This run uses the IHP SG13G2 PDK with a modified .lib file. The gates' delay, capacitance and power values were changed, so the results differ from those of the original IHP SG13G2. The other PDK files (.lef, .gds, wire RC) are unchanged.

## src/rtl/obstacle_pkg.sv

```systemverilog
// Shared definitions for the obstacle subsystem: game states, lanes, sprite selects
// and spawn geometry defaults.
package obstacle_pkg;

    typedef enum logic [3:0] {
        GS_TITLE = 4'd0,
        GS_PLAY  = 4'd1,
        GS_PAUSE = 4'd2,
        GS_FAIL1 = 4'd3,
        GS_FAIL2 = 4'd4
    } game_state_e;

    typedef enum logic [1:0] {
        LANE_HIGH = 2'd0,
        LANE_MID  = 2'd1,
        LANE_LOW  = 2'd2
    } lane_e;

    localparam logic [3:0] SPR_CACTUS_SMALL = 4'd0;
    localparam logic [3:0] SPR_CACTUS_PAIR  = 4'd1;
    localparam logic [3:0] SPR_CACTUS_LARGE = 4'd2;
    localparam logic [3:0] SPR_ROCK         = 4'd3;
    localparam logic [3:0] SPR_BIRD_LOW     = 4'd4;
    localparam logic [3:0] SPR_BIRD_HIGH    = 4'd5;

    localparam int DEF_X_SPAWN = 780;
    localparam int DEF_X_END   = 80;

    // Width of a type field holding n distinct types (at least one bit).
    function automatic int type_width(input int n);
        return (n > 1) ? $clog2(n) : 1;
    endfunction

    function automatic lane_e type_lane(input logic [3:0] kind);
        case (kind)
            4'd0, 4'd1, 4'd2: return LANE_LOW;
            4'd3, 4'd4:       return LANE_MID;
            default:          return LANE_HIGH;
        endcase
    endfunction

endpackage

```

## src/rtl/obstacle_pool_if.sv

```systemverilog
// Control strobes and per-slot outputs of the obstacle pool, grouped for port passing.
interface obstacle_pool_if
    import obstacle_pkg::*;
#(
    parameter int NUM_SLOTS = 3,
    parameter int NUM_TYPES = 6,
    parameter int XW        = 10
);
    localparam int TW = type_width(NUM_TYPES);

    logic                    run;
    logic                    clear;
    logic                    tick_move;
    logic                    tick_spawn;
    logic                    tick_speed;
    logic [12:0]             rand_val;
    logic [NUM_SLOTS-1:0]    slot_busy;
    logic [NUM_SLOTS*XW-1:0] slot_x;
    logic [NUM_SLOTS*TW-1:0] slot_type;
    logic [7:0]              speed;
    logic                    spawn_pulse;

    modport master (
        output run, clear, tick_move, tick_spawn, tick_speed, rand_val,
        input  slot_busy, slot_x, slot_type, speed, spawn_pulse
    );

    modport slave (
        input  run, clear, tick_move, tick_spawn, tick_speed, rand_val,
        output slot_busy, slot_x, slot_type, speed, spawn_pulse
    );

endinterface

```

## src/rtl/obstacle_slot.sv

```systemverilog
// One obstacle slot: busy/x/type registers with load, scroll and retire.
module obstacle_slot
    import obstacle_pkg::*;
#(
    parameter int XW      = 10,
    parameter int TW      = 3,
    parameter int X_SPAWN = DEF_X_SPAWN,
    parameter int X_END   = DEF_X_END
) (
    input  logic          clk,
    input  logic          rst,
    input  logic          clear,
    input  logic          run,
    input  logic          move,
    input  logic          load,
    input  logic [TW-1:0] load_kind,
    output logic          busy,
    output logic [XW-1:0] x,
    output logic [TW-1:0] kind
);
    localparam logic [XW-1:0] XS = XW'(X_SPAWN);
    localparam logic [XW-1:0] XE = XW'(X_END);

    logic retire;
    assign retire = busy && (x <= XE);

    // Retire beats load and move; load beats move so a fresh slot starts at XS.
    always_ff @(posedge clk or posedge rst) begin
        if (rst) begin
            busy <= 1'b0;
            x    <= XS;
            kind <= '0;
        end else if (clear) begin
            busy <= 1'b0;
            x    <= XS;
            kind <= '0;
        end else if (run) begin
            if (retire) begin
                busy <= 1'b0;
                x    <= XS;
            end else if (load) begin
                busy <= 1'b1;
                x    <= XS;
                kind <= load_kind;
            end else if (move && busy) begin
                x    <= x - XW'(1);
            end
        end
    end

endmodule

```

## src/rtl/obstacle_pool.sv

```systemverilog
// Obstacle scheduler: spawn cooldown, slot allocation, scroll pacing and speed ramp.
// Optional spawn gap check enabled by defining OBSTACLE_MIN_GAP_EN.
module obstacle_pool
    import obstacle_pkg::*;
#(
    parameter int NUM_SLOTS  = 3,
    parameter int NUM_TYPES  = 6,
    parameter int XW         = 10,
    parameter int X_SPAWN    = DEF_X_SPAWN,
    parameter int X_END      = DEF_X_END,
    parameter int SPEED_INIT = 200,
    parameter int SPEED_STEP = 20,
    parameter int SPEED_MIN  = 40,
    parameter int RAMP_TICKS = 180,
    parameter int MIN_GAP    = 120
) (
    input logic            CLK,
    input logic            RESET,
    obstacle_pool_if.slave bus
);
    localparam int TW = type_width(NUM_TYPES);

    logic [7:0]           move_cnt, cooldown, ramp_cnt, speed_q;
    logic                 spawn_q;
    logic [NUM_SLOTS-1:0] busy, load;
    logic [XW-1:0]        xs    [NUM_SLOTS];
    logic [TW-1:0]        kinds [NUM_SLOTS];
    logic                 active, move_ev, spawn_try, found, gap_block, spawn_fire;
    logic [2:0]           alloc_idx;
    logic [TW-1:0]        raw_kind, new_kind;
    logic [8:0]           speed_diff;
    logic [7:0]           speed_ramped;
    logic                 unused_rand;

    assign active    = bus.run & ~bus.clear;
    assign move_ev   = active & bus.tick_move & (move_cnt >= speed_q);
    assign spawn_try = active & bus.tick_spawn & (cooldown >= speed_q);

    assign raw_kind    = bus.rand_val[TW-1:0];
    assign new_kind    = (raw_kind >= TW'(NUM_TYPES)) ? raw_kind - TW'(NUM_TYPES) : raw_kind;
    assign unused_rand = ^bus.rand_val;

    // Nine-bit difference: the borrow bit flags an underflow below zero.
    assign speed_diff   = {1'b0, speed_q} - 9'(SPEED_STEP);
    assign speed_ramped = (speed_diff[8] || (speed_diff < 9'(SPEED_MIN))) ? 8'(SPEED_MIN)
                                                                         : speed_diff[7:0];

    always_comb begin
        found     = 1'b0;
        alloc_idx = '0;
        for (int unsigned i = 0; i < NUM_SLOTS; i++) begin
            if (!busy[i] && !found) begin
                found     = 1'b1;
                alloc_idx = 3'(i);
            end
        end
    end

`ifdef OBSTACLE_MIN_GAP_EN
    localparam logic [XW-1:0] XS = XW'(X_SPAWN);
    logic [2:0] newest_q;

    always_comb begin
        gap_block = 1'b0;
        for (int unsigned i = 0; i < NUM_SLOTS; i++) begin
            if (newest_q == 3'(i))
                gap_block = busy[i] && ((XS - xs[i]) < XW'(MIN_GAP));
        end
    end

    always_ff @(posedge CLK or posedge RESET) begin
        if (RESET)
            newest_q <= '0;
        else if (bus.clear)
            newest_q <= '0;
        else if (spawn_fire)
            newest_q <= alloc_idx;
    end
`else
    logic unused_gap;
    assign gap_block  = 1'b0;
    assign unused_gap = ^XW'(MIN_GAP);
`endif

    assign spawn_fire = spawn_try & found & ~gap_block;

    always_comb begin
        load = '0;
        for (int unsigned i = 0; i < NUM_SLOTS; i++)
            load[i] = spawn_fire && (alloc_idx == 3'(i));
    end

    always_ff @(posedge CLK or posedge RESET) begin
        if (RESET) begin
            move_cnt <= '0;
            cooldown <= '0;
            ramp_cnt <= '0;
            speed_q  <= 8'(SPEED_INIT);
            spawn_q  <= 1'b0;
        end else if (bus.clear) begin
            move_cnt <= '0;
            cooldown <= '0;
            ramp_cnt <= '0;
            speed_q  <= 8'(SPEED_INIT);
            spawn_q  <= 1'b0;
        end else begin
            spawn_q <= spawn_fire;
            if (bus.run) begin
                if (bus.tick_move)
                    move_cnt <= move_ev ? '0 : move_cnt + 8'd1;
                // A failed attempt leaves cooldown parked at the threshold.
                if (bus.tick_spawn) begin
                    if (spawn_fire)
                        cooldown <= '0;
                    else if (cooldown < speed_q)
                        cooldown <= cooldown + 8'd1;
                end
                if (bus.tick_speed) begin
                    if (ramp_cnt >= 8'(RAMP_TICKS - 1)) begin
                        ramp_cnt <= '0;
                        speed_q  <= speed_ramped;
                    end else begin
                        ramp_cnt <= ramp_cnt + 8'd1;
                    end
                end
            end
        end
    end

    for (genvar g = 0; g < NUM_SLOTS; g++) begin : g_slot
        obstacle_slot #(
            .XW      (XW),
            .TW      (TW),
            .X_SPAWN (X_SPAWN),
            .X_END   (X_END)
        ) u_slot (
            .clk       (CLK),
            .rst       (RESET),
            .clear     (bus.clear),
            .run       (bus.run),
            .move      (move_ev),
            .load      (load[g]),
            .load_kind (new_kind),
            .busy      (busy[g]),
            .x         (xs[g]),
            .kind      (kinds[g])
        );
    end

    logic [NUM_SLOTS*XW-1:0] x_packed;
    logic [NUM_SLOTS*TW-1:0] kind_packed;

    always_comb begin
        x_packed    = '0;
        kind_packed = '0;
        for (int unsigned i = 0; i < NUM_SLOTS; i++) begin
            x_packed[i*XW +: XW]    = xs[i];
            kind_packed[i*TW +: TW] = kinds[i];
        end
    end

    assign bus.slot_busy   = busy;
    assign bus.slot_x      = x_packed;
    assign bus.slot_type   = kind_packed;
    assign bus.speed       = speed_q;
    assign bus.spawn_pulse = spawn_q;

endmodule
```

## src/flat_wrapper.sv

```systemverilog
// flat-port wrapper written by rule: the top's interface ports become plain ports
module obstacle_pool_flat import obstacle_pkg::*;
#(
    parameter int NUM_SLOTS  = 3,
    parameter int NUM_TYPES  = 6,
    parameter int XW         = 10,
    parameter int X_SPAWN    = DEF_X_SPAWN,
    parameter int X_END      = DEF_X_END,
    parameter int SPEED_INIT = 200,
    parameter int SPEED_STEP = 20,
    parameter int SPEED_MIN  = 40,
    parameter int RAMP_TICKS = 180,
    parameter int MIN_GAP    = 120
)
  (CLK, RESET, bus_run, bus_clear, bus_tick_move, bus_tick_spawn, bus_tick_speed, bus_rand_val, bus_slot_busy, bus_slot_x, bus_slot_type, bus_speed, bus_spawn_pulse);
  obstacle_pool_if #(.NUM_SLOTS(NUM_SLOTS), .NUM_TYPES(NUM_TYPES), .XW(XW)) bus_i ();
  input logic CLK;
  input logic RESET;
  input wire logic [$bits(bus_i.run)-1:0] bus_run;
  input wire logic [$bits(bus_i.clear)-1:0] bus_clear;
  input wire logic [$bits(bus_i.tick_move)-1:0] bus_tick_move;
  input wire logic [$bits(bus_i.tick_spawn)-1:0] bus_tick_spawn;
  input wire logic [$bits(bus_i.tick_speed)-1:0] bus_tick_speed;
  input wire logic [$bits(bus_i.rand_val)-1:0] bus_rand_val;
  output wire logic [$bits(bus_i.slot_busy)-1:0] bus_slot_busy;
  output wire logic [$bits(bus_i.slot_x)-1:0] bus_slot_x;
  output wire logic [$bits(bus_i.slot_type)-1:0] bus_slot_type;
  output wire logic [$bits(bus_i.speed)-1:0] bus_speed;
  output wire logic [$bits(bus_i.spawn_pulse)-1:0] bus_spawn_pulse;
  assign bus_i.run = bus_run;
  assign bus_i.clear = bus_clear;
  assign bus_i.tick_move = bus_tick_move;
  assign bus_i.tick_spawn = bus_tick_spawn;
  assign bus_i.tick_speed = bus_tick_speed;
  assign bus_i.rand_val = bus_rand_val;
  assign bus_slot_busy = bus_i.slot_busy;
  assign bus_slot_x = bus_i.slot_x;
  assign bus_slot_type = bus_i.slot_type;
  assign bus_speed = bus_i.speed;
  assign bus_spawn_pulse = bus_i.spawn_pulse;
  obstacle_pool #(.NUM_SLOTS(NUM_SLOTS), .NUM_TYPES(NUM_TYPES), .XW(XW), .X_SPAWN(X_SPAWN), .X_END(X_END), .SPEED_INIT(SPEED_INIT), .SPEED_STEP(SPEED_STEP), .SPEED_MIN(SPEED_MIN), .RAMP_TICKS(RAMP_TICKS), .MIN_GAP(MIN_GAP)) u_core (.CLK(CLK), .RESET(RESET), .bus(bus_i));
endmodule
```

## config.mk

```make
export PLATFORM = ihp-sg13g2
export DESIGN_NAME = obstacle_pool_flat
export DESIGN_NICKNAME = d
export VERILOG_FILES = /design/src/rtl/obstacle_pkg.sv /design/src/rtl/obstacle_pool_if.sv /design/src/rtl/obstacle_slot.sv /design/src/rtl/obstacle_pool.sv /design/src/flat_wrapper.sv
export SDC_FILE = /design/constraint.sdc
export NUM_CORES = 1
export LEC_CHECK = 0
export ABC_CLOCK_PERIOD_IN_PS = 4400
export BUFFER_PORTS_ARGS = -buffer_cell sg13g2_buf_1
export CORE_UTILIZATION = 55
export CTS_CLUSTER_SIZE = 5
export DETAILED_ROUTE_END_ITERATION = 10
export LIB_FILES = /design/modified/sg13g2_stdcell_typ_1p20V_25C.lib
export PLACE_DENSITY = 0.91
export SLEW_MARGIN = 20
export SYNTH_ARGS = -nofsm -noshare
export SYNTH_HDL_FRONTEND = slang
export SYNTH_SLANG_ARGS = --single-unit
```

## constraint.sdc

```tcl
create_clock -name CLK -period 4.4 [get_ports CLK]
set_input_delay 0.22 -clock CLK [delete_from_list [all_inputs] [get_ports CLK]]
set_output_delay 0.22 -clock CLK [all_outputs]
set_load 0.005 [all_outputs]
```

## ihp-sg13g2_excerpts/config.mk

```make
# Some lines of ihp-sg13g2/config.mk
# The design's config.mk overrides what is set with ?=.
export DONT_USE_CELLS += \
sg13g2_lgcp_1 \
sg13g2_sighold \
sg13g2_slgcp_1 \
sg13g2_dfrbp_2
export MIN_ROUTING_LAYER    ?= Metal2
export MAX_ROUTING_LAYER    ?= Metal5
```

## ihp-sg13g2_excerpts/tech.lef

```lef
# Some lines of ihp-sg13g2/lef/sg13g2_tech.lef
LAYER Metal2
  TYPE ROUTING ;
  DIRECTION VERTICAL ;
  PITCH 0.48 ;
  WIDTH 0.20 ;
END Metal2
LAYER Metal3
  TYPE ROUTING ;
  DIRECTION HORIZONTAL ;
  PITCH 0.42 ;
  WIDTH 0.20 ;
END Metal3
LAYER Metal4
  TYPE ROUTING ;
  DIRECTION VERTICAL ;
  PITCH 0.48 ;
  WIDTH 0.20 ;
END Metal4
LAYER Metal5
  TYPE ROUTING ;
  DIRECTION HORIZONTAL ;
  PITCH 0.42 ;
  WIDTH 0.20 ;
END Metal5
# Some lines of ihp-sg13g2/lef/sg13g2_stdcell.lef
SITE CoreSite
  CLASS CORE ;
  SIZE 0.48 BY 3.78 ;
END CoreSite
```

## ihp-sg13g2_excerpts/setRC.tcl

```tcl
# Some lines of ihp-sg13g2/setRC.tcl
# kohm/um and pF/um, for estimates until the routed wires are extracted.
set_layer_rc -layer Metal2 -resistance 2.53519E-03 -capacitance 1.69121E-04
set_layer_rc -layer Metal3 -resistance 1.54329E-03 -capacitance 1.82832E-04
set_layer_rc -layer Metal4 -resistance 6.31424E-04 -capacitance 1.66454E-04
set_layer_rc -layer Metal5 -resistance 6.84051E-04 -capacitance 8.57431E-05
set_wire_rc -signal -resistance 2.07259E-03 -capacitance 1.73072E-04
set_wire_rc -clock -resistance 2.48603E-03 -capacitance 1.44812E-04
```

## ihp-sg13g2_excerpts/modified/cells.lib

```liberty
/* modified .lib (not the original values) */
/* An excerpt, not the whole library; the values are the modified ones that the flow read. Cells:
   for some kinds of gate, the type with the most instances after synthesis. Some cells of the worst
   setup path after layout are included. Some of that path's arcs have their delay table, with only
   the index points near the path's slews and loads. The other tables are samples, cut to their
   first index points. Everything else is left out. */
/* /design/modified/sg13g2_stdcell_typ_1p20V_25C.lib (modified) */
library (sg13g2_stdcell_typ_1p20V_25C) {
  delay_model : table_lookup;
  capacitive_load_unit (1,pf);
  leakage_power_unit : "1pW";
  time_unit : "1ns";
  voltage_unit : "1V";
  nom_voltage : 1.2;
  power_lut_template (POWER_7x7ds1) {
    variable_1 : input_transition_time;
    variable_2 : total_output_net_capacitance;
  }
  lu_table_template (TIMING_DELAY_7x7ds1) {
    variable_1 : input_net_transition;
    variable_2 : total_output_net_capacitance;
  }
  power_lut_template (passive_POWER_7x1ds1) {
    variable_1 : input_transition_time;
  }
  cell (sg13g2_a21oi_1) {
    area : 9.072;
    cell_leakage_power : 105.319;
    pin (Y) {
      direction : "output";
      function : "!((A1*A2)+B1)";
      timing () {
        related_pin : "A2";
        timing_sense : negative_unate;
        timing_type : combinational;
        cell_rise (TIMING_DELAY_7x7ds1) {
          index_1 ("0.0186, 0.0966, 0.174");
          index_2 ("0.001, 0.0234, 0.039");
          values ( \
            "0.0703302, 0.238657, 0.354301", \
            "0.106399, 0.281135, 0.39696", \
            "0.128174, 0.316769, 0.433709" \
          );
        }
      }
      internal_power () {
        related_pin : "B1";
        rise_power (POWER_7x7ds1) {
          index_1 ("0.0186, 0.0966");
          index_2 ("0.001, 0.0234");
          values ( \
            "0.00394656, 0.00473398", \
            "0.00384195, 0.00429602" \
          );
        }
      }
    }
    pin (A1) {
      direction : "input";
      capacitance : 0.00328517;
    }
    pin (A2) {
      direction : "input";
      capacitance : 0.00332394;
    }
    pin (B1) {
      direction : "input";
      capacitance : 0.00313734;
    }
  }
  cell (sg13g2_and2_1) {
    area : 9.072;
    cell_leakage_power : 79.8138;
    pin (X) {
      direction : "output";
      function : "(A*B)";
      timing () {
        related_pin : "A";
        timing_sense : positive_unate;
        timing_type : combinational;
        cell_rise (TIMING_DELAY_7x7ds1) {
          index_1 ("0.0186, 0.0966");
          index_2 ("0.001, 0.0234");
          values ( \
            "0.0841978, 0.171554", \
            "0.125079, 0.213671" \
          );
        }
      }
    }
    pin (A) {
      direction : "input";
      capacitance : 0.00269511;
    }
    pin (B) {
      direction : "input";
      capacitance : 0.00268829;
    }
  }
  cell (sg13g2_buf_1) {
    area : 7.2576;
    cell_leakage_power : 94.8726;
    pin (X) {
      direction : "output";
      function : "A";
      timing () {
        related_pin : "A";
        timing_sense : positive_unate;
        timing_type : combinational;
        cell_rise (TIMING_DELAY_7x7ds1) {
          index_1 ("0.0186, 0.0966, 0.174, 0.3294, 0.6408, 1.263");
          index_2 ("0.0234, 0.039, 0.0648");
          values ( \
            "0.14991, 0.206558, 0.300065", \
            "0.193996, 0.250738, 0.344097", \
            "0.222013, 0.278646, 0.372163", \
            "0.263515, 0.320042, 0.413136", \
            "0.32371, 0.379752, 0.472728", \
            "0.409724, 0.465664, 0.557898" \
          );
        }
      }
    }
    pin (A) {
      direction : "input";
      capacitance : 0.0026708;
    }
  }
  cell (sg13g2_dfrbpq_1) {
    area : 48.9888;
    cell_leakage_power : 449.254;
    pin (Q) {
      direction : "output";
      function : "IQ";
      timing () {
        related_pin : "CLK";
        timing_sense : non_unate;
        timing_type : rising_edge;
        cell_rise (TIMING_DELAY_7x7ds1) {
          index_1 ("0.0186, 0.0966, 0.174");
          index_2 ("0.001, 0.0234, 0.039");
          values ( \
            "0.140681, 0.1994, 0.238385", \
            "0.174495, 0.233732, 0.272821", \
            "0.197597, 0.256725, 0.295804" \
          );
        }
      }
    }
    pin (CLK) {
      direction : "input";
      capacitance : 0.00340671;
      internal_power () {
        rise_power (passive_POWER_7x1ds1) {
          index_1 ("0.0186, 0.0966");
          values ( \
            "0.0113782, 0.0109803" \
          );
        }
      }
    }
    pin (D) {
      direction : "input";
      capacitance : 0.00174613;
    }
    pin (RESET_B) {
      direction : "input";
      capacitance : 0.00625659;
    }
    ff (IQ,IQN) {
      clear : "RESET_B'";
      clocked_on : "CLK";
      next_state : "D";
    }
  }
  cell (sg13g2_inv_1) {
    area : 5.4432;
    cell_leakage_power : 60.4831;
    pin (Y) {
      direction : "output";
      function : "!(A)";
      timing () {
        related_pin : "A";
        timing_sense : negative_unate;
        timing_type : combinational;
        cell_rise (TIMING_DELAY_7x7ds1) {
          index_1 ("0.0186, 0.0966");
          index_2 ("0.001, 0.0234, 0.039");
          values ( \
            "0.0289962, 0.119705, 0.180673", \
            "0.0561651, 0.179604, 0.243002" \
          );
        }
      }
    }
    pin (A) {
      direction : "input";
      capacitance : 0.00283878;
    }
  }
  cell (sg13g2_mux2_1) {
    area : 18.144;
    cell_leakage_power : 263.583;
    pin (X) {
      direction : "output";
      function : "(!S*A0)+(S*A1)";
      timing () {
        related_pin : "A0";
        timing_sense : positive_unate;
        timing_type : combinational;
        cell_rise (TIMING_DELAY_7x7ds1) {
          index_1 ("0.0186, 0.0966, 0.174");
          index_2 ("0.001, 0.0234");
          values ( \
            "0.118199, 0.223855", \
            "0.171331, 0.277485", \
            "0.207488, 0.314977" \
          );
        }
      }
    }
    pin (A0) {
      direction : "input";
      capacitance : 0.00361472;
    }
    pin (A1) {
      direction : "input";
      capacitance : 0.00374999;
    }
    pin (S) {
      direction : "input";
      capacitance : 0.0065654;
    }
  }
  cell (sg13g2_nand2_1) {
    area : 7.2576;
    cell_leakage_power : 51.1847;
    pin (Y) {
      direction : "output";
      function : "!(A*B)";
      timing () {
        related_pin : "A";
        timing_sense : negative_unate;
        timing_type : combinational;
        cell_fall (TIMING_DELAY_7x7ds1) {
          index_1 ("0.174, 0.3294");
          index_2 ("0.0234, 0.039");
          values ( \
            "0.317893, 0.4269", \
            "0.406305, 0.534185" \
          );
        }
      }
    }
    pin (A) {
      direction : "input";
      capacitance : 0.00354969;
    }
    pin (B) {
      direction : "input";
      capacitance : 0.00366309;
    }
  }
  cell (sg13g2_nor2_1) {
    area : 7.2576;
    cell_leakage_power : 90.3866;
    pin (Y) {
      direction : "output";
      function : "!(A+B)";
      timing () {
        related_pin : "A";
        timing_sense : negative_unate;
        timing_type : combinational;
        cell_rise (TIMING_DELAY_7x7ds1) {
          index_1 ("0.0186, 0.0966");
          index_2 ("0.001, 0.0234");
          values ( \
            "0.0444648, 0.183292", \
            "0.0695472, 0.216282" \
          );
        }
      }
    }
    pin (A) {
      direction : "input";
      capacitance : 0.00297987;
    }
    pin (B) {
      direction : "input";
      capacitance : 0.00286068;
    }
  }
  cell (sg13g2_o21ai_1) {
    area : 9.072;
    cell_leakage_power : 127.906;
    pin (Y) {
      direction : "output";
      function : "!((A1+A2)*B1)";
      timing () {
        related_pin : "A2";
        timing_sense : negative_unate;
        timing_type : combinational;
        cell_fall (TIMING_DELAY_7x7ds1) {
          index_1 ("0.0186, 0.0966, 0.174, 0.3294");
          index_2 ("0.001, 0.0234, 0.039");
          values ( \
            "0.0554446, 0.188479, 0.278983", \
            "0.0882175, 0.237925, 0.329597", \
            "0.106133, 0.278689, 0.374707", \
            "0.127326, 0.344335, 0.451913" \
          );
        }
      }
      internal_power () {
        related_pin : "B1";
        rise_power (POWER_7x7ds1) {
          index_1 ("0.0186, 0.0966");
          index_2 ("0.001, 0.0234, 0.039");
          values ( \
            "0.0021922, 0.00285698, 0.00284711", \
            "0.00199367, 0.00255146, 0.0026019" \
          );
        }
      }
    }
    pin (A1) {
      direction : "input";
      capacitance : 0.00340527;
    }
    pin (A2) {
      direction : "input";
      capacitance : 0.00337401;
    }
    pin (B1) {
      direction : "input";
      capacitance : 0.00324173;
    }
  }
  cell (sg13g2_or2_1) {
    area : 9.072;
    cell_leakage_power : 68.937;
    pin (X) {
      direction : "output";
      function : "(A+B)";
    }
    pin (A) {
      direction : "input";
      capacitance : 0.00261688;
    }
    pin (B) {
      direction : "input";
      capacitance : 0.00243495;
    }
  }
  cell (sg13g2_or3_1) {
    area : 12.7008;
    pin (X) {
      direction : "output";
      function : "(A+B+C)";
      timing () {
        related_pin : "B";
        timing_sense : positive_unate;
        timing_type : combinational;
        cell_fall (TIMING_DELAY_7x7ds1) {
          index_1 ("0.174, 0.3294, 0.6408");
          index_2 ("0.001, 0.0234, 0.039");
          values ( \
            "0.258667, 0.370849, 0.427057", \
            "0.305353, 0.422393, 0.479336", \
            "0.369798, 0.496739, 0.555491" \
          );
        }
      }
    }
    pin (A) {
      direction : "input";
      capacitance : 0.00274988;
    }
    pin (B) {
      direction : "input";
      capacitance : 0.00267929;
    }
    pin (C) {
      direction : "input";
      capacitance : 0.00254726;
    }
  }
  cell (sg13g2_tielo) {
    area : 7.2576;
    cell_leakage_power : 37.6012;
    pin (L_LO) {
      direction : "output";
      function : "0";
    }
  }
  cell (sg13g2_xor2_1) {
    area : 14.5152;
    cell_leakage_power : 118.283;
    pin (X) {
      direction : "output";
      function : "(A^B)";
      timing () {
        related_pin : "A";
        timing_sense : non_unate;
        timing_type : combinational;
        cell_rise (TIMING_DELAY_7x7ds1) {
          index_1 ("0.0186, 0.0966, 0.174");
          index_2 ("0.001, 0.0234, 0.039");
          values ( \
            "0.0810422, 0.26312, 0.387826", \
            "0.120529, 0.308798, 0.433909", \
            "0.144693, 0.347249, 0.473408" \
          );
        }
      }
    }
    pin (A) {
      direction : "input";
      capacitance : 0.00844555;
    }
    pin (B) {
      direction : "input";
      capacitance : 0.00754935;
    }
  }
}
```

Results with the modified .lib:
# ---- Word-level counts from Yosys, hierarchy flattened
# Cells that the tools add are included.
dict set report op_classes {
  n_addsub 8
  n_lt_le_gt_ge 9
  n_eq_ne 5
  muxes 64
  bitwise_logic 7
  n_reduce_logical 44
}
# cell n
set ops {}
lappend ops {{10-bit two-way mux} 15}
lappend ops {{8-bit two-way mux} 18}
lappend ops {{3-bit two-way mux} 13}
lappend ops {{10-bit by 7-bit <= comparator with 1-bit output, second input constant} 3}
lappend ops {{10-bit by 1-bit subtractor with 10-bit output, second input constant} 3}
lappend ops {{8-bit by 1-bit adder with 8-bit output, second input constant} 3}
lappend ops {{1-bit two-way mux} 17}
lappend ops {{8-bit >= comparator} 2}
lappend ops {{2-bit AND reduction} 8}
lappend ops {{2-bit nonzero test} 8}
lappend ops {{3-bit AND reduction} 5}
lappend ops {{3-bit nonzero test} 4}
lappend ops {{4-bit nonzero test} 3}
lappend ops {{1-bit logical AND} 11}
lappend ops {{9-bit by 6-bit < comparator with 1-bit output, second input constant} 1}
lappend ops {{8-bit by 5-bit subtractor with 9-bit output, second input constant} 1}
lappend ops {{8-bit >= comparator, second input constant} 1}
lappend ops {{8-bit < comparator} 1}
lappend ops {{1-bit bitwise AND} 6}
lappend ops {{2-bit != test, second input constant} 3}
lappend ops {{3-bit >= comparator, second input constant} 1}
lappend ops {{1-bit logical NOT} 3}
lappend ops {{3-bit logical NOT} 1}
lappend ops {{3-bit subtractor, second input constant} 1}
lappend ops {{5 further kinds} 5}
dict set report word_totals {
  register_bits 75
  word_cells 151
}

# ---- Logic depth before layout (Yosys ltp)
dict set report depth {
  depth_word 12
  depth_mapped 10
}

# ---- Cells and area by module
# Synthesis repeated with hierarchy kept, for this count alone.
dict set report hier_totals {
  cells_unflattened 498
  area_unflattened_um2 7556.9
}
# module instances cells_each area_per_inst_um2 seq_area_each_um2
set by_module_without_submodules {}
lappend by_module_without_submodules {obstacle_slot 3 90 1417.0 685.8}
lappend by_module_without_submodules {obstacle_pool 1 228 3305.7 1518.7}

# ---- Worst setup path after synthesis
# OpenSTA, ideal clock, no wires.
dict set report synth_path {
  kind {register to register}
  start {register u_core.speed_q[3], in the netlist u_core.bus.speed[3]}
  end {register u_core.g_slot[1].u_slot.kind[0]}
  setup_time_ns 0.107
  t_arrival_ns 1.716
  required_ns 4.293
  setup_slack_ns 2.576
  path_stages_with_launch 10
  synth_period_minus_slack_ns 1.824
  path_cell_list {dfrbpq_1 buf_16 o21ai_1 a221oi_1 buf_4 nor3_2 or4_2 buf_2 mux2_1 and2_1}
}
dict set report synth_between {
  elab_chain_cells 6
}
# item line_no
set synth_rtl {}
lappend synth_rtl {{start: declaration} obstacle_pool.sv:23} ;# logic [7:0] move_cnt, cooldown, ramp_cnt, speed_q;
lappend synth_rtl {{start signal: assignment} obstacle_pool.sv:98} ;# speed_q <= 8'(SPEED_INIT);
lappend synth_rtl {{start signal: assignment} obstacle_pool.sv:104} ;# speed_q <= 8'(SPEED_INIT);
lappend synth_rtl {{start signal: assignment} obstacle_pool.sv:121} ;# speed_q <= speed_ramped;
lappend synth_rtl {{8-bit >= comparator} obstacle_pool.sv:37} ;# assign spawn_try = active & bus.tick_spawn & (cooldown >= speed_q);
lappend synth_rtl {{1-bit bitwise AND} obstacle_pool.sv:37}
lappend synth_rtl {{1-bit bitwise AND} obstacle_pool.sv:85} ;# assign spawn_fire = spawn_try & found & ~gap_block;
lappend synth_rtl {{1-bit logical AND} obstacle_pool.sv:90} ;# load[i] = spawn_fire && (alloc_idx == 3'(i));
lappend synth_rtl {{2-bit nonzero test (no source line)} -}
lappend synth_rtl {{3-bit AND reduction (no source line)} -}
lappend synth_rtl {{end signal: assignment} obstacle_slot.sv:44} ;# kind <= load_kind;
lappend synth_rtl {{end: declaration} obstacle_slot.sv:19} ;# output logic [TW-1:0] kind
# No other way between the ends.
# A chain may end at the register's enable or synchronous reset.

# ---- Worst setup path after layout
dict set report layout_path {
  start {register u_core.speed_q[3], in the netlist u_core.bus.speed[3]}
  end {register u_core.g_slot[1].u_slot.x[9]}
}
dict set report layout_between {
  elab_chain_cells 8
  elab_cells_between_ends 13
  cone_classes {order compare (2); mux (4); bitwise (3); reduce/logical (4)}
}
# item line_no
set layout_rtl {}
lappend layout_rtl {{8-bit >= comparator} obstacle_pool.sv:37}
lappend layout_rtl {{1-bit bitwise AND} obstacle_pool.sv:37}
lappend layout_rtl {{1-bit bitwise AND} obstacle_pool.sv:85}
lappend layout_rtl {{1-bit logical AND} obstacle_pool.sv:90}
lappend layout_rtl {{10-bit two-way mux} obstacle_slot.sv:41} ;# end else if (load) begin
lappend layout_rtl {{10-bit two-way mux} obstacle_slot.sv:38} ;# if (retire) begin
lappend layout_rtl {{10-bit two-way mux} obstacle_slot.sv:37} ;# end else if (run) begin
lappend layout_rtl {{10-bit two-way mux} obstacle_slot.sv:33} ;# end else if (clear) begin
lappend layout_rtl {{end signal: assignment} obstacle_slot.sv:46} ;# x <= x - XW'(1);
lappend layout_rtl {{end: declaration} obstacle_slot.sv:18} ;# output logic [XW-1:0] x,
# Several ways; a longest one is shown, not always the timed one. The select of a mux whose other input is x is not followed.

# ---- Cells and area after synthesis, for the excerpt's cell types
# lib_cell n area_um2
set synth_cell_usage {}
lappend synth_cell_usage {dfrbpq_1 73 3576.2}
lappend synth_cell_usage {o21ai_1 60 544.3}
lappend synth_cell_usage {nand2_1 46 333.8}
lappend synth_cell_usage {a21oi_1 44 399.2}
lappend synth_cell_usage {nor2_1 41 297.6}
lappend synth_cell_usage {inv_1 32 174.2}
lappend synth_cell_usage {and2_1 27 244.9}
lappend synth_cell_usage {or2_1 16 145.2}
lappend synth_cell_usage {buf_1 16 116.1}
lappend synth_cell_usage {mux2_1 12 217.7}
lappend synth_cell_usage {xor2_1 7 101.6}
lappend synth_cell_usage {or3_1 4 50.8}
lappend synth_cell_usage {tielo 1 7.3}
lappend synth_cell_usage {{other types (24)} 140 1630.8}
lappend synth_cell_usage {{all cells} 519 7839.7}

# ---- Cell delays on the worst setup path of the routed design
# Extracted parasitics: loads include the wires, and delays are computed at the effective capacitance, not at the whole load.
dict set report layout_path_start {
  kind {register to register}
  launch_clk_at_ns 0.4881
}
# lib_cell pins edges wire_delay_in_ns input_transition_ns load_cap_pF cell_delay_ns out_arrival_ns
set layout_arcs {}
lappend layout_arcs {dfrbpq_1 {CLK -> Q} {rise -> rise} 0.0000 0.0492 0.0229 0.2113 0.6994}
lappend layout_arcs {buf_1 {A -> X} {rise -> rise} 0.0002 0.0894 0.0298 0.2128 0.9124}
lappend layout_arcs {o21ai_1 {A2 -> Y} {rise -> fall} 0.0003 0.1654 0.0048 0.1329 1.0456}
lappend layout_arcs {o21ai_1 {A2 -> Y} {fall -> rise} 0.0000 0.0809 0.0069 0.1762 1.2219}
lappend layout_arcs {o21ai_1 {B1 -> Y} {rise -> fall} 0.0001 0.1516 0.0052 0.1176 1.3395}
lappend layout_arcs {a221oi_1 {A1 -> Y} {fall -> rise} 0.0000 0.0883 0.0178 0.3630 1.7025}
lappend layout_arcs {buf_1 {A -> X} {rise -> rise} 0.0004 0.3569 0.0449 0.3461 2.0490}
lappend layout_arcs {nand2_1 {A -> Y} {rise -> fall} 0.0008 0.2455 0.0294 0.4036 2.4534}
lappend layout_arcs {or3_1 {B -> X} {fall -> fall} 0.0004 0.3269 0.0059 0.3300 2.7838}
lappend layout_arcs {a21oi_1 {A2 -> Y} {fall -> rise} 0.0001 0.0688 0.0040 0.1169 2.9008}
dict set report layout_path_end {
  t_arrival_ns 2.9008
  required_ns 4.7748
  setup_slack_ns 1.8739
}

Results with the modified .lib:
==> impl_metrics.json <==
{
  "outcome": "finished with violations",
  "violations": "max-fanout violations",
  "diodes": 0,
  "slew_headroom": 0.703,
  "htreeDepth": 4,
  "clk_latency_ps": 490,
  "skew_ps": 6.70,
  "required_ps": 4770,
  "power_density_nw_per_um2": 209,
  "cts_tree": "built",
  "wl_per_cell_um": 24.1,
  "power.switching_uw": 308,
  "crit_path_top_delay_cell": "nand2_1",
  "postSynthAreaPerCell_um2": 15.1,
  "grt.overflow.total": 0,
  "fin_util": 0.612,
  "grt_usage": 0.0858,
  "dr.first_iter.drc_count": 416,
  "cap_violations": 0,
  "finalHoldViolCount": 0,
  "ys_types": 37,
  "place_ws_ps": 1770,
  "clkTransAtPathRegs_ps": 50,
  "root_buffer": "buf_4",
  "postCtsSetupBuffers": 0,
  "timing.fmax_ghz": 0.396,
  "crit_family": "compound AO/OA/AOI/OAI gates",
  "wl_metal3_um": 5990,
  "path_class": "reg2reg",
  "die_w_um": 154,
  "route.detailed.drc": 0,
  "drtPass1Iterations": 4,
  "cts-resized-gates": 0,
  "synth_seq_cells": 73,
  "cpPeakStageDelay_ps": 400,
  "post-route-period-util": 0.574,
  "power_uw": 1780,
  "die_h_um": 154,
  "drive_gt1_frac": 0.0570,
  "seq_power_share": 0.549,
  "layout.nets": 612,
  "synthCells": 519,
  "clockBufferDepth": 2,
  "yosys_warnings": 1,
  "switching_share": 0.173,
  "slew_viol_final": 0,
  "routed_via_density": 6.49,
  "setup_viol": 0,
  "nWellTaps": 0,
  "crit_path_start_kind": "flip-flop",
  "cts_hold_buf": 0,
  "place_congestion": 0.489,
  "finalInstanceArea_um2": 8530,
  "min_period_ps": 2530,
  "syn_to_final_growth_pct": 8.84,
  "rr_worst_depth": 9,
  "drv_fanout": 1,
  "dpl_cell_area_um2": 8080,
  "grt_max_degree": 17,
  "port_buffers": 58,
  "die-area_um2": 23800,
  "dp_hpwl_um": 11100,
  "vias": 3873,
  "grt_pass1_wl_um": 23800,
  "coreArea_um2": 13900,
  "metal2_length_um": 7860,
  "ys_seq_area_frac": 0.456,
  "netlist_area_um2": 7840,
  "cp.depth": 9,
  "ios": 71,
  "metal4_length_um": 538,
  "initial_core_util": 0.562,
  "crit_chain": "buf_1, o21ai_1, o21ai_1, o21ai_1, a221oi_1, buf_1, nand2_1, or3_1, a21oi_1",
  "rows": 31,
  "crit_fanout": 8,
  "tightest_slew_ps": 744,
  "p_clk_frac": 0.376,
  "peakVddDrop_v": 0.00434,
  "cp_data_arrival_time_ps": 2900,
  "setup_tns_ps": 0,
  "p_leak_uw": 0.270,
  "numCtsBuffers": 17,
  "crit_top_cell": "o21ai_1",
  "crit_path_end_kind": "flip-flop",
  "antenna_found_initial": 0,
  "critPathBufInv": 2,
  "hp-class": "in2async",
  "cts_sinks": 73,
  "synthFlopType": "dfrbpq_1",
  "rsz0062_at_grt": "false",
  "wirelength_um": 14400,
  "fillCellCount": 725,
  "drtAntennaViolNets": 0,
  "p_int_uw": 1470,
  "power_frac_comb": 0.075,
  "grt_pass1_vias": 3735,
  "layout_setup_ws_ps": 1870
}
through the flow:
stage | cells | hold slack, ps
after global placement | 573 | 296
after detailed placement | 573 | 305
final | 597 | 52.1
after CTS | 597 | 63.0
after global routing | 597 | 50.2
after floorplan | 520 | 273
path summary, 6_finish.rpt:
check	end	start	slack (ps)
worst min register to register	u_core.g_slot[0].u_slot.x[2]	u_core.g_slot[0].u_slot.x[2]	320
max in group asynchronous	u_core.g_slot[2].u_slot.kind[0]	RESET	3210
worst max register to register	u_core.g_slot[1].u_slot.x[9]	u_core.bus.speed[3]	1870
worst max-delay path	u_core.g_slot[1].u_slot.x[9]	u_core.bus.speed[3]	1870
worst min-delay path	u_core.g_slot[0].u_slot.x[3]	RESET	50
min in group CLK	u_core.g_slot[0].u_slot.kind[0]	bus_rand_val[0]	80
cell usage after synthesis (4+ instances only):
cell type   n  area share
o21ai_1    60       0.069
mux2_1     12       0.028
nand2_1    46       0.043
or3_1       4      0.0065
a21o_1     14       0.023
nand4_1     6      0.0083
buf_2       5      0.0058
a221oi_1    7       0.013
nor4_1      4      0.0056
nand2b_1   12       0.014
buf_4       8       0.015
xor2_1      7       0.013
nand3_1    20       0.023
buf_1      16       0.015
a21oi_1    44       0.051
nor3_1     10       0.012
nor2_1     41       0.038
xnor2_1     4      0.0074
dfrbpq_1   73        0.46
and3_1      8       0.013
and2_1     27       0.031
a22oi_1     8       0.011
nor2b_1    13       0.015
nand3b_1    4      0.0065
or2_1      16       0.019
inv_1      32       0.022
state kept, by name (all words and copies together), names as in the netlist:
register and count:
u_core.move_cnt 8, u_core.cooldown 8, u_core.bus.speed 6, u_core.g_slot.u_slot.x 30, u_core.g_slot.u_slot.kind 9, u_core.g_slot.u_slot.busy 3
u_core.ramp_cnt 8, u_core.bus.spawn_pulse 1
power by group through the flow:
stage | Clock, uW | Combinational (uW) | Sequential (uW)
6_report | 669 | 134 | 978
5_1_grt | 705 | 149 | 980
4_1_cts | 675 | 134 | 978
3_5_place_dp | 0 | 133 | 993
3_3_place_gp | 0 | 127 | 991
2_1_floorplan | 0 | 114 | 990
placed cells by master, fill, tap and decap left out, types with 8 or more instances in the layout:
cell type and count:
buf_1 86, dfrbpq_1 73, o21ai_1 60, nand2_1 46, a21oi_1 44, nor2_1 41, inv_1 32, and2_1 27
nand3_1 20, or2_1 16, buf_8 16, a21o_1 14, nor2b_1 13, nand2b_1 12, mux2_1 12, nor3_1 10
and3_1 8, a22oi_1 8
layer usage:
metal   up-vias  share of wire  global-route usage
Metal1     1972              -                   -
Metal2     1778           0.55               0.234
Metal3      120           0.42               0.123
Metal4        3          0.037                   0
Metal5        -         0.0010                   0
worst reg2reg max path, delay by kind of cell (launching register included):
kind / cells / stage delay, ps
AOI/OAI and AO/OA: 5 / 910
and+or+nand+nor: 2 / 730
buffers and inverters: 2 / 560
DFF: 1 / 210
cell families (layout without fill, tap and decap cells):
logic type	count (synthesis)	after routing	synth area share
and+or+nand+nor	222	222	0.253
AOI/OAI and AO/OA	133	133	0.167
DFF	73	73	0.456
buffers and inverters	67	144	0.0748
muxes	12	12	0.0278
xor gates and xnor gates	11	11	0.0204
other	1	2	0.000926
area by class of cell:
| cell class | count | area [um2] | area share |
|---|---|---|---|
| Clock buffer | 24 | 455 | 0.0534 |
| Inverter | 34 | 192 | 0.0225 |
| Multi-Input combinational cell | 378 | 3670 | 0.430 |
| Sequential cell | 73 | 3580 | 0.419 |
| Tie cell | 2 | 14.5 | 0.00170 |
| Timing Repair Buffer | 86 | 624 | 0.0731 |
No activity file was read; power rests on OpenSTA's default activity.
